$ cat src/rtl/soc_bus_pkg.sv
// -----------------------------------------------------------------------------
// soc_bus_pkg
// Shared definitions for the soc_bus interconnect:
//   - state_t       : bus controller FSM states
//   - RAM_* / BUTTON_* : default memory map (RAM region plus one button register)
//   - cnt_width()   : width of the wait-state counter for a given timeout
// -----------------------------------------------------------------------------
package soc_bus_pkg;

    typedef enum logic [1:0] {
        ST_IDLE   = 2'd0,
        ST_ACCESS = 2'd1,
        ST_RESP   = 2'd2
    } state_t;

    // Default memory map: RAM covers [0, 411700), the button register is the
    // single word at 411700.
    localparam logic [31:0] RAM_BASE     = 32'd0;
    localparam logic [31:0] RAM_LIMIT    = 32'd411700;
    localparam logic [31:0] BUTTON_ADDR  = 32'd411700;
    localparam logic [31:0] BUTTON_LIMIT = BUTTON_ADDR + 32'd1;

    // The counter only has to hold values up to timeout-1.
    function automatic int cnt_width(input int timeout);
        return (timeout <= 2) ? 1 : $clog2(timeout);
    endfunction

endpackage

$ cat src/rtl/bus_decoder.sv
// -----------------------------------------------------------------------------
// bus_decoder
// Combinational address decoder. Compares the address against every slave
// region [SLAVE_BASE[i], SLAVE_LIMIT[i]) at full address width, unsigned.
// Overlapping regions resolve to the lowest slave index.
// Ports:
//   addr : address to decode
//   sel  : one-hot slave select (all zero on a miss)
//   hit  : address falls inside at least one region
// -----------------------------------------------------------------------------
module bus_decoder
    import soc_bus_pkg::*;
#(
    parameter int                    ADDR_WIDTH = 32,
    parameter int                    NUM_SLAVES = 2,
    parameter logic [ADDR_WIDTH-1:0] SLAVE_BASE  [NUM_SLAVES] = '{RAM_BASE, BUTTON_ADDR},
    parameter logic [ADDR_WIDTH-1:0] SLAVE_LIMIT [NUM_SLAVES] = '{RAM_LIMIT, BUTTON_LIMIT}
) (
    input  logic [ADDR_WIDTH-1:0] addr,
    output logic [NUM_SLAVES-1:0] sel,
    output logic                  hit
);

    always_comb begin
        // NOTE: every output gets a default before the loop; a path that left
        // sel or hit unassigned would infer a latch.
        sel = '0;
        hit = 1'b0;
        for (int i = 0; i < NUM_SLAVES; i++) begin
            // Once a lower index has matched, higher indices are masked off.
            if (!hit && (addr >= SLAVE_BASE[i]) && (addr < SLAVE_LIMIT[i])) begin
                sel[i] = 1'b1;
                hit    = 1'b1;
            end
        end
    end

endmodule

$ cat src/rtl/soc_bus.sv
// -----------------------------------------------------------------------------
// soc_bus
// Single-master, multi-slave bus controller. A request in IDLE is decoded;
// a hit registers the transfer and drives it to the selected slave (ACCESS)
// until that slave answers or the wait counter expires; a miss answers the
// master directly with an error. RESP is a one-cycle completion pulse.
// Ports:
//   clock, reset        : single clock, synchronous active-high reset
//   master_req/write/addr/wdata : master request, held until master_ready
//   master_rdata        : read data, valid with master_ready
//   master_ready        : one-cycle completion pulse
//   master_error        : qualifies master_ready (unmapped address / timeout)
//   slave_sel           : one-hot select, non-zero only in ACCESS
//   slave_write/addr/wdata : registered transfer, broadcast to all slaves
//   slave_rdata         : per-slave read data
//   slave_ready         : per-slave completion
// -----------------------------------------------------------------------------
module soc_bus
    import soc_bus_pkg::*;
#(
    parameter int                    ADDR_WIDTH = 32,
    parameter int                    DATA_WIDTH = 32,
    parameter int                    NUM_SLAVES = 2,
    parameter logic [ADDR_WIDTH-1:0] SLAVE_BASE  [NUM_SLAVES] = '{RAM_BASE, BUTTON_ADDR},
    parameter logic [ADDR_WIDTH-1:0] SLAVE_LIMIT [NUM_SLAVES] = '{RAM_LIMIT, BUTTON_LIMIT},
    parameter int                    TIMEOUT    = 16
) (
    input  logic                                  clock,
    input  logic                                  reset,
    input  logic                                  master_req,
    input  logic                                  master_write,
    input  logic [ADDR_WIDTH-1:0]                 master_addr,
    input  logic [DATA_WIDTH-1:0]                 master_wdata,
    output logic [DATA_WIDTH-1:0]                 master_rdata,
    output logic                                  master_ready,
    output logic                                  master_error,
    output logic [NUM_SLAVES-1:0]                 slave_sel,
    output logic                                  slave_write,
    output logic [ADDR_WIDTH-1:0]                 slave_addr,
    output logic [DATA_WIDTH-1:0]                 slave_wdata,
    input  logic [NUM_SLAVES-1:0][DATA_WIDTH-1:0] slave_rdata,
    input  logic [NUM_SLAVES-1:0]                 slave_ready
);

    localparam int               CNT_W    = cnt_width(TIMEOUT);
    localparam logic [CNT_W-1:0] CNT_LAST = CNT_W'(TIMEOUT - 1);

    state_t                state;
    logic [CNT_W-1:0]      cnt;
    logic [NUM_SLAVES-1:0] dec_sel;
    logic                  dec_hit;
    logic                  sel_ready;
    logic [DATA_WIDTH-1:0] sel_rdata;

    bus_decoder #(
        .ADDR_WIDTH  (ADDR_WIDTH),
        .NUM_SLAVES  (NUM_SLAVES),
        .SLAVE_BASE  (SLAVE_BASE),
        .SLAVE_LIMIT (SLAVE_LIMIT)
    ) u_decoder (
        .addr (master_addr),
        .sel  (dec_sel),
        .hit  (dec_hit)
    );

    // The registered select doubles as the response mask: only the selected
    // slave's ready and data are visible, and it is all zero outside ACCESS.
    always_comb begin
        sel_ready = |(slave_sel & slave_ready);
        sel_rdata = '0;
        for (int i = 0; i < NUM_SLAVES; i++) begin
            if (slave_sel[i]) begin
                sel_rdata = sel_rdata | slave_rdata[i];
            end
        end
    end

    // NOTE: state and outputs are registers, so they are assigned with <=
    // only; blocking assignments here would race against readers of the
    // same edge.
    always_ff @(posedge clock) begin
        if (reset) begin
            // NOTE: the datapath copies (slave_addr, slave_wdata, master_rdata)
            // are reset as well, because they are visible outputs that must
            // read zero straight after reset.
            state        <= ST_IDLE;
            cnt          <= '0;
            master_rdata <= '0;
            master_ready <= 1'b0;
            master_error <= 1'b0;
            slave_sel    <= '0;
            slave_write  <= 1'b0;
            slave_addr   <= '0;
            slave_wdata  <= '0;
        end else begin
            case (state)
                ST_IDLE: begin
                    master_ready <= 1'b0;
                    master_error <= 1'b0;
                    master_rdata <= '0;
                    if (master_req) begin
                        if (dec_hit) begin
                            slave_sel   <= dec_sel;
                            slave_write <= master_write;
                            slave_addr  <= master_addr;
                            slave_wdata <= master_wdata;
                            cnt         <= '0;
                            state       <= ST_ACCESS;
                        end else begin
                            // Unmapped: answer the master without touching
                            // any slave.
                            master_ready <= 1'b1;
                            master_error <= 1'b1;
                            state        <= ST_RESP;
                        end
                    end
                end

                ST_ACCESS: begin
                    if (sel_ready) begin
                        // A ready in the last allowed cycle still completes.
                        master_ready <= 1'b1;
                        master_error <= 1'b0;
                        master_rdata <= slave_write ? '0 : sel_rdata;
                        slave_sel    <= '0;
                        slave_write  <= 1'b0;
                        state        <= ST_RESP;
                    end else if (cnt == CNT_LAST) begin
                        master_ready <= 1'b1;
                        master_error <= 1'b1;
                        master_rdata <= '0;
                        slave_sel    <= '0;
                        slave_write  <= 1'b0;
                        state        <= ST_RESP;
                    end else begin
                        cnt <= cnt + 1'b1;
                    end
                end

                ST_RESP: begin
                    // Requests are ignored here; the next one is taken in IDLE.
                    master_ready <= 1'b0;
                    master_error <= 1'b0;
                    master_rdata <= '0;
                    state        <= ST_IDLE;
                end

                default: begin
                    state <= ST_IDLE;
                end
            endcase
        end
    end

endmodule

$ cat config.mk
export PLATFORM = ihp-sg13g2
export DESIGN_NAME = soc_bus
export DESIGN_NICKNAME = d
export VERILOG_FILES = /design/src/rtl/soc_bus_pkg.sv /design/src/rtl/bus_decoder.sv /design/src/rtl/soc_bus.sv
export SDC_FILE = /design/constraint.sdc
export NUM_CORES = 1
export LEC_CHECK = 0
export ABC_AREA = 0
export BUFFER_PORTS_ARGS = -buffer_cell sg13g2_buf_2
export CORE_UTILIZATION = 49
export CTS_BUF_LIST = sg13g2_buf_8
export DETAILED_ROUTE_END_ITERATION = 8
export PLACE_DENSITY_LB_ADDON = 0.1
export REMOVE_ABC_BUFFERS = 1
export SYNTH_ARGS = -nofsm -noshare
export SYNTH_HDL_FRONTEND = slang
export SYNTH_SLANG_ARGS = --single-unit
$ cat constraint.sdc
create_clock -name clock -period 3.3 [get_ports clock]
set_input_delay 0.66 -clock clock [delete_from_list [all_inputs] [get_ports clock]]
set_output_delay 0.66 -clock clock [all_outputs]
set_load 0.02 [all_outputs]
# --- Word level (Yosys, flattened, before mapping) ---
# Index checks and enable logic that the tools add are counted.
op_classes:
  n_addsub: 1
  mul: 0
  div_mod_pow: 0
  order_cmp: 3
  n_eq_ne: 8
  shifts: 0
  muxes: 36
  bitwise: 2
  reduce_logical: 15
op_table:
  columns: ["operator", "count"]
  rows:
  - ["two-way mux 32 bit", 5]
  - ["< comparator 32 x 19 -> 1 bit (second input constant)", 2]
  - ["case mux 32 bit (2 select lines)", 1]
  - ["greater-or-equal comparator 32 x 19 -> 1 bit (second input constant)", 1]
  - ["OR 32 bit", 1]
  - ["two-way mux 2 bit", 8]
  - ["two-way mux 4 bit", 4]
  - ["two-way mux 1 bit", 12]
  - ["inequality test 2 bit (second input constant)", 4]
  - ["case mux 2 bit (2 select lines)", 2]
  - ["case mux 4 bit (2 select lines)", 1]
  - ["case mux 1 bit (3 select lines)", 2]
  - ["AND reduction 2 bit", 3]
  - ["AND reduction 5 bit", 1]
  - ["adder 4 x 1 -> 4 bit (second input constant)", 1]
  - ["equality test 4 bit (second input constant)", 1]
  - ["AND reduction 4 bit", 1]
  - ["nonzero test 2 bit", 2]
  - ["OR reduction 2 bit", 2]
  - ["inequality test 3 bit (second input constant)", 1]
  - ["AND reduction 3 bit", 1]
  - ["nonzero test 3 bit", 1]
  - ["AND 2 bit", 1]
  - ["equality test 2 x 1 -> 1 bit (second input constant)", 1]
  - ["other kinds (5)", 6]
totals:
  register_bits: 107
  latch_bits: 0
  mem_bits_rw: 0
  romBits: 0
  n_memories: 0

# --- Longest topological paths before layout ---
# Gate-level depths: netlist of the first run.
logic_depth:
  word_depth: 9
  mapped_depth: 9
  depth_no_buf: 6

# --- Cells and area by module ---
# A second synthesis of the first run with hierarchy kept.
unflattened:
  cells_unflattened: 522
  hier_area_um2: 8916.5
by_module_without_submodules:
  columns: ["module", "instances", "cells_per_inst", "area_per_inst_um2", "seq_area_each_um2"]
  rows:
  - ["soc_bus", 1, 494, 8655.2, 5241.8]
  - ["bus_decoder", 1, 28, 261.3, 0.0]

# --- Worst setup path after synthesis of the first run ---
# OpenSTA, ideal clock, no wires.
synth_timing:
  path_kind: "input -> register"
  startpoint: "input master_addr[24]"
  endpoint: "register slave_addr[0]"
  setup_ns: 0.122
  t_arrival_ns: 1.556
  path_slack_ns: 1.622
  stages: 9
  path_cell_list: "nor4_2 -> nand4_1 -> a21o_1 -> a21oi_2 -> buf_8 -> a21o_2 -> buf_16 -> buf_16 -> o21ai_1"
synth_via:
  elab_chain_cells: 7
  elab_cells_between_ends: 9
synth_lines:
  columns: ["item", "line", "source"]
  rows:
  - ["start, declared", "soc_bus.sv:32", "input logic [ADDR_WIDTH-1:0] master_addr,"]
  - ["< comparator 32 x 19 -> 1 bit", "bus_decoder.sv:31", "if (!hit && (addr >= SLAVE_BASE[i]) && (addr < SLAVE_LIMIT[i])) begin"]
  - ["two-way mux 1 bit", "bus_decoder.sv:31", null]
  - ["zero test 1 bit", "bus_decoder.sv:31", null]
  - ["logical AND 1 bit (2 in series)", "bus_decoder.sv:31", null]
  - ["two-way mux 1 bit (*)", "bus_decoder.sv:31", null]
  - ["AND reduction 3 bit (no line) (*)", null, null]
  - ["end signal, assigned", "soc_bus.sv:105", "slave_addr <= master_addr;"]
  - ["end, declared", "soc_bus.sv:39", "output logic [ADDR_WIDTH-1:0] slave_addr,"]
# Mark *: on every way between the ends. The rest lies on a longest branch, timed or not.
# A chain may end at the register's enable or synchronous reset.

# --- Worst setup path after layout of the first run ---
layout_timing:
  startpoint: "input master_addr[31]"
  endpoint: "register slave_wdata[9]"
layout_via:
  elab_chain_cells: 7
  elab_cells_between_ends: 9
layout_lines:
  columns: ["item", "line", "source"]
  rows:
  - ["< comparator 32 x 19 -> 1 bit", "bus_decoder.sv:31", null]
  - ["two-way mux 1 bit", "bus_decoder.sv:31", null]
  - ["zero test 1 bit", "bus_decoder.sv:31", null]
  - ["logical AND 1 bit (2 in series)", "bus_decoder.sv:31", null]
  - ["two-way mux 1 bit (*)", "bus_decoder.sv:31", null]
  - ["AND reduction 3 bit (no line) (*)", null, null]
  - ["end signal, assigned", "soc_bus.sv:106", "slave_wdata <= master_wdata;"]
  - ["end, declared", "soc_bus.sv:40", "output logic [DATA_WIDTH-1:0] slave_wdata,"]
# Marks and branches as above.

==> results of run 1 <==
-- registers in the layout, indices dropped and copies added, names as in the netlist --
signal	cells
master_rdata	32
slave_addr	32
slave_wdata	32
cnt	4
slave_sel	2
state	2
master_error	1
master_ready	1
slave_write	1
-- worst max-delay path, cell delays in order --
cell and delay (ns):
buf_2 0.06, nor4_2 0.14, nand4_1 0.21, a21o_1 0.18
a21oi_2 0.07, a21o_2 0.15, buf_1 0.16, buf_1 0.18
buf_1 0.21, o21ai_1 0.10
-- routing by layer --
metal	vias up	GRT usage
Metal5	-	0
Metal4	2	0.00108
Metal3	83	0.157
Metal2	1992	0.227
Metal1	2504	-
-- final cells by class --
class | count | area (sq um)
timing repair buffer | 281 | 2460
multi-input combinational | 292 | 2780
inverter | 91 | 501
fill | 923 | 5840
clock inverter | 5 | 27.2
tie | 107 | 777
clock buffer | 17 | 401
sequential | 107 | 5240
-- placed cells by master (no fill, tap or decap), drive strengths merged, types with 11 or more instances in the layout --
cell type	instances
tiehi	107
buf	298
o21ai	59
a22oi	67
nand3	53
inv	96
and2	19
nor2	43
nand2	11
dfrbpq	107
-- final timing paths --
kind	from	to	slack (ns)	cells after the start
worst max register to register	slave_sel[1]$_SDFFE_PP0P_	master_rdata[12]$_SDFFE_PP0P_	1.72	8
worst min register to register	slave_addr[27]$_SDFFE_PP0P_	slave_addr[27]$_SDFFE_PP0P_	0.27	1
worst min-delay path	slave_addr[27]$_SDFFE_PP0P_	slave_addr[27]$_SDFFE_PP0P_	0.27	1
worst max-delay path	master_addr[31]	slave_wdata[9]$_SDFFE_PP0P_	1.27	10
-- cell families after synthesis --
group | count (synthesis)
AO/OA/AOI/OAI | 140
other | 1
AND/OR/NAND/NOR | 151
multiplexers | 1
buffers and inverters | 132
flip-flops | 107
-- power breakdown --
group | switching, mW | internal (mW) | total [mW]
Clock | 0.301 | 0.380 | 0.681
Sequential | 0.000996 | 1.76 | 1.76
Combinational | 0.0576 | 0.0492 | 0.107
Total | 0.359 | 2.18 | 2.54
==> reports/qor.txt, run 1 <==
Setup TNS -> 0 ns
# rows -> 35
Largest net degree at the start of global routing -> 17
Synthesized cell area -> 9180 sq um
XOR/XNOR Fraction of Synth Area -> 0
Metal3 wire len -> 9800 microns
Vias in the first global route -> 4890
Highest metal used -> Metal5
CP Capture Type -> register
H-tree Lvls -> 4
CTS Sinks -> 107
Post-synthesis mux area share -> 0.00218
Routed Antenna Nets -> 0
Crit-path max FO -> 8
Avg WL per Cell -> 23.5 microns
Failing checks -> fanout limit
RSZ-0062 raised after global routing -> false
Max VDD drop -> 3.01 mV
Worst EP arrival -> 2.13 ns
Final Wtd Congestion -> 0.604
Fmax -> 493 MHz
Post-Route WL -> 21100 microns
Layout Nets -> 1031
Synth warn -> 1
CP Launch Type -> input pin
Share of cells above drive strength 1 -> 0.289
Worst Path Required -> 3.40 ns
CTS Hold Bufs -> 0
Pin slew with the least headroom to its limit -> 0.326 ns
Initial antenna violation count -> 0
Fin Hold WS -> 0.272 ns
Power per Cell Area -> 209 nW/um^2
Metal2 wire length -> 10900 microns
Synth Area per Inst -> 17.2 sq um
Cts repair resizes -> 0
Total CTS buffers -> 17
Final setup fails -> 0
Synthesized instance count -> 532
Die Area -> 29500 sq um
Design area -> 12200 sq um
Cell with the most instances after synthesis -> dfrbpq_1
GRT Total Usage -> 0.0944
Root Buffer -> buf_8
ANT cells -> 0
Post-Layout Cell Count -> 900
Status -> complete, but fails checks
I/O pin cnt -> 235
Register area share after synthesis -> 0.571
Syn-to-layout area delta -> 32.9%
Die Span X -> 172 microns
CTS tree -> built
Die Height -> 172 microns
First-pass GRT wire length -> 31700 microns
Worst Slack Setup Final -> 1.27 ns
Max_slew headroom -> 0.870
Max-fanout violation count -> 1
GRT Residual Overflow -> 0
# Taps -> 0
DR pass1 iterations -> 4
Via count -> 4581
Fin. Hold Viols -> 0
Crit Path Class -> in -> reg
Post-layout util -> 0.676
Vias per cell -> 5.09
Main area contributors after synthesis -> dfrbpq_1 (57%), a22oi_1 (7.9%), o21ai_1 (5.8%), inv_1 (5.3%), nand3_1 (5.2%)
Prevailing post-synth register cell -> dfrbpq_1
Placed inst area -> 11800 sq um
Clock buffer depth -> 2
Setup WS pre-CTS -> 1.02 ns
Main combinational cell family by area after synthesis -> compound AO/OA/AOI/OAI gates
PortBufs -> 234
Leakage -> 429 nW
Area leader, netlist -> dfrbpq_1
Number of DRC markers in iteration 0 -> 199
Post-synth top area share -> 0.571
Final Total Pwr -> 2.54 mW
Simple-Gate Fraction of Synth Area -> 0.146
Setup Skew -> 0.00594 ns
Commonest cells in the netlist -> dfrbpq_1 (107), inv_1 (90), a22oi_1 (67)
Unique cell type count in the Yosys netlist -> 32
Max-cap violations -> 0
Worst-path clk slew -> 0.03 ns
Placed cell count -> 878
Slew Viols, Final -> 0
WL Metal4 -> 379 microns
Number of synthesized register bits -> 107
Setup Fix Bufs, Post-CTS -> 0
Initial core utilization -> 0.509
Compound-Gate Fraction of Synth Area -> 0.155
Tcrit/Tclk final -> 0.614
Skew-Pair Late Insertion Delay -> 0.23 ns
Post-route minimum period -> 2.03 ns
HP Class -> reg -> reg
Core area -> 18000 sq um
Drt drc -> 0
Post-DP HPWL -> 17800 microns
Power figures use the tool's default switching activity.
==> inputs of run 2 (changes only) <==
ABC_AREA = 1   (was 0)
clock period = 2.01 ns   (was 3.3 ns; I/O delays follow)
==> reports/qor.txt, run 2 <==
Die Height -> 181 microns (+5.6%)
PortBufs -> 234 (unchanged)
Commonest cells after routing, fill and taps aside -> buf_2 (239), nand2_1 (118), dfrbpq_1 (107), tiehi (107), nor2_2 (71)
GRT Total Usage -> 0.0966 (+0.00223)
Cell with the most instances after synthesis -> nand2_1
Unique cell type count in the Yosys netlist -> 24 (-25%)
Final Wtd Congestion -> 0.576 (-4.6%)
Register area share after synthesis -> 0.499 (-0.0725)
Max-cap violations -> 0 (unchanged)
Die Span X -> 181 microns (+5.6%)
RR Startpoint -> state[0]$_SDFFE_PP0P_
Fin. Hold Viols -> 0 (unchanged)
Synth warn -> 1 (unchanged)
Largest regs -> master_rdata x32, slave_addr x32, slave_wdata x32
Number of synthesized register bits -> 107 (unchanged)
Synth Area per Inst -> 16.4 sq um (-4.7%)
RSZ-0062 raised after global routing -> false
Root Buffer -> buf_8
Prevailing post-synth register cell -> dfrbpq_1
Comb power frac -> 0.052 (+0.010)
Layout Nets -> 1147 (+11%)
Setup WS pre-CTS -> 0.154 ns (-0.867 ns)
Status -> complete, but fails checks
Clock buffer depth -> 2 (unchanged)
CTS tree -> built
Area leader, netlist -> dfrbpq_1
Main area contributors after synthesis -> dfrbpq_1 (50%), nand2_1 (8.2%), nor3_2 (8.1%), nor2_2 (7.4%), nor2_1 (4.6%)
Max_slew headroom -> 0.861 (-0.00866)
CTS Hold Bufs -> 0 (unchanged)
Share of cells above drive strength 1 -> 0.398 (+0.109)
Seq pwr share -> 0.682 (-0.008)
Tcrit/Tclk final -> 0.799
GRT Residual Overflow -> 0 (unchanged)
Post-route minimum period -> 1.61 ns
H-tree Lvls -> 4 (unchanged)
CTS Sinks -> 107 (unchanged)
Clock power share -> 0.266 (-0.002)
Setup Skew -> 0.00339 ns (-0.00255 ns)
I/O pin cnt -> 235 (unchanged)
HP Class -> reg -> reg
Worst flop-to-flop path endpoint -> master_rdata[11]$_SDFFE_PP0P_
WL Metal4 -> 231 microns (-39%)
# Taps -> 0 (unchanged)
Fillers -> 1117 (+21%)
Vias per cell -> 4.90 (-3.8%)
Metal3 wire len -> 9490 microns (-3.2%)
Drt drc -> 0 (unchanged)
Metal2 wire length -> 13900 microns (+27%)
First-pass GRT wire length -> 36400 microns (+15%)
Worst EP arrival -> 1.72 ns (-0.41 ns)
Post-Route WL -> 23600 microns (+12%)
Sw frac -> 0.149 (+0.00801)
P_sw -> 632 uW (+76%)
Via count -> 4974 (+8.6%)
Die Area -> 32900 sq um (+11%)
Multi-input logic area -> 4190 sq um (+50%)
Number of DRC markers in iteration 0 -> 287 (+44%)
Max VDD drop -> 6.96 mV (+130%)
Syn-to-layout area delta -> 28.9%
Hold wc startpoint -> slave_addr[20]$_SDFFE_PP0P_
Setup Fix Bufs, Post-CTS -> 0 (unchanged)
Post-synth top area share -> 0.499 (-0.0725)
Reg-to-reg slack, setup -> 0.40 ns (-1.32 ns)
Vias in the first global route -> 5296 (+8.3%)
Initial core utilization -> 0.501 (-0.00754)
Failing checks -> fanout limit
Worst Path Required -> 2.12 ns (-1.28 ns)
Cts repair resizes -> 0 (unchanged)
R2R depth -> 12 (+4)
Post-DP HPWL -> 20000 microns (+12%)
Avg WL per Cell -> 23.2 microns (-1.2%)
Pin slew with the least headroom to its limit -> 0.348 ns (+0.0217 ns)
Final Total Pwr -> 4.24 mW (+66%)
ANT cells -> 0 (unchanged)
Total CTS buffers -> 17 (unchanged)
DR pass1 iterations -> 4 (unchanged)
Hold endpoint -> slave_addr[20]$_SDFFE_PP0P_
Crit-path max FO -> 8 (unchanged)
Initial antenna violation count -> 0 (unchanged)
Core area -> 21000 sq um (+16%)
Slew Viols, Final -> 0 (unchanged)
Synthesized instance count -> 639 (+20%)
Fmax -> 622 MHz
Leakage -> 532 nW (+24%)
Reg area -> 5240 sq um (unchanged)
Final setup fails -> 0 (unchanged)
Routed Antenna Nets -> 0 (unchanged)
Synthesized cell area -> 10500 sq um (+14%)
# rows -> 38 (+8.6%)
Worst-path clk slew -> 0.03 ns (about the same)
Worst Slack Setup Final -> 0.403 ns (-0.870 ns)
Commonest cells in the netlist -> nand2_1 (118), dfrbpq_1 (107), nor2_2 (71)
CP Launch Type -> input pin
Most common cell after layout, fill and taps aside -> buf_2
Crit Path Class -> in -> reg
Max-fanout violation count -> 1 (unchanged)
Cell Int Power -> 3.60 mW (+65%)
Power per Cell Area -> 313 nW/um^2 (+50%)
Worst hold path cell count -> 1 (unchanged)
CP Capture Type -> register
Largest net degree at the start of global routing -> 17 (unchanged)
Skew-Pair Late Insertion Delay -> 0.23 ns (about the same)
-- run 2: cell count changes in the layout (fill, tap and decap cells not counted), sizes merged, moves of 6 or more --
cell | previous run | this run
inv | 96 | 65
nand2 | 11 | 130
o21ai | 59 | 39
and3 | 1 | 13
and2 | 19 | 0
nand3 | 53 | 10
nor2 | 43 | 137
a22oi | 67 | 0
buf | 298 | 304
nor3 | 5 | 57
a21oi | 8 | 39
-- run 2: worst max path at each step --
stage	startpoint	to	slack, ns	cells past startpoint
floorplan	master_addr[24]	slave_wdata[26]$_SDFFE_PP0P_	-1.38	11
global placement	master_addr[5]	slave_addr[18]$_SDFFE_PP0P_	0.18	12
CTS	state[0]$_SDFFE_PP0P_	master_rdata[11]$_SDFFE_PP0P_	0.39	12
detailed placement	master_addr[24]	slave_wdata[2]$_SDFFE_PP0P_	0.15	14
global route	state[0]$_SDFFE_PP0P_	master_rdata[6]$_SDFFE_PP0P_	0.19	12
finish	master_addr[22]	slave_wdata[2]$_SDFFE_PP0P_	0.40	14
-- run 2: kinds of logic after synthesis --
| logic type | Yosys count | synth area share |
|---|---|---|
| simple gates | 355 | 0.331 |
| other cells | 1 | 0.000691 |
| compound gates | 78 | 0.0679 |
| flops | 107 | 0.499 |
| buf+inv | 98 | 0.102 |
-- run 2: stage by stage --
| stage | std cells | cell area, sq um | utilization | hold WS [ns] | TNS (ns) |
|---|---|---|---|---|---|
| 4_1_cts | 1016 | 13500 | 0.646 | 0.285 | 0 |
| 6_report | 1016 | 13500 | 0.646 | 0.282 | 0 |
| 3_3_place_gp | 994 | 13100 | 0.626 | 0.273 | 0 |
| 2_1_floorplan | 707 | 10600 | - | 0.284 | -90.33 |
| 5_1_grt | 1016 | 13500 | 0.646 | 0.292 | 0 |
| 3_5_place_dp | 994 | 13100 | 0.626 | 0.276 | 0 |
-- run 2: area by class of cell --
type                            count  share of cell area
Inverter                           60              0.0269
Timing Repair Buffer              287               0.188
Sequential cell                   107               0.387
Clock inverter                      5             0.00201
Multi-Input combinational cell    433               0.309
Tie cell                          107              0.0573
Clock buffer                       17              0.0296
-- run 2: critical path, stage by stage --
cell	delay (ns)
buf_2	0.06
nor2_2	0.07
nand2_1	0.10
nor2_2	0.06
nand3_1	0.08
nor2_1	0.10
nand2_2	0.09
nand2_2	0.06
nand3_1	0.10
buf_4	0.15
buf_4	0.11
buf_1	0.16
nor2_1	0.12
nor3_2	0.06
-- run 2: layer usage --
| layer | track usage | up-vias | part of all wire |
|---|---|---|---|
| Metal5 | 0 | - | 0 |
| Metal4 | 0 | 0 | 0.0098 |
| Metal3 | 0.139 | 52 | 0.40 |
| Metal2 | 0.262 | 2177 | 0.59 |
| Metal1 | - | 2745 | - |
-- run 2: power groups by stage --
| stage | registers (mW) | logic (mW) | clock network [mW] |
|---|---|---|---|
| after global routing | 2.89 | 0.244 | 1.24 |
| after floorplan | 2.92 | 0.0664 | 0 |
| after CTS | 2.89 | 0.216 | 1.16 |
| after detailed placement | 2.92 | 0.215 | 0 |
| after global placement | 2.92 | 0.210 | 0 |
| final | 2.89 | 0.218 | 1.13 |
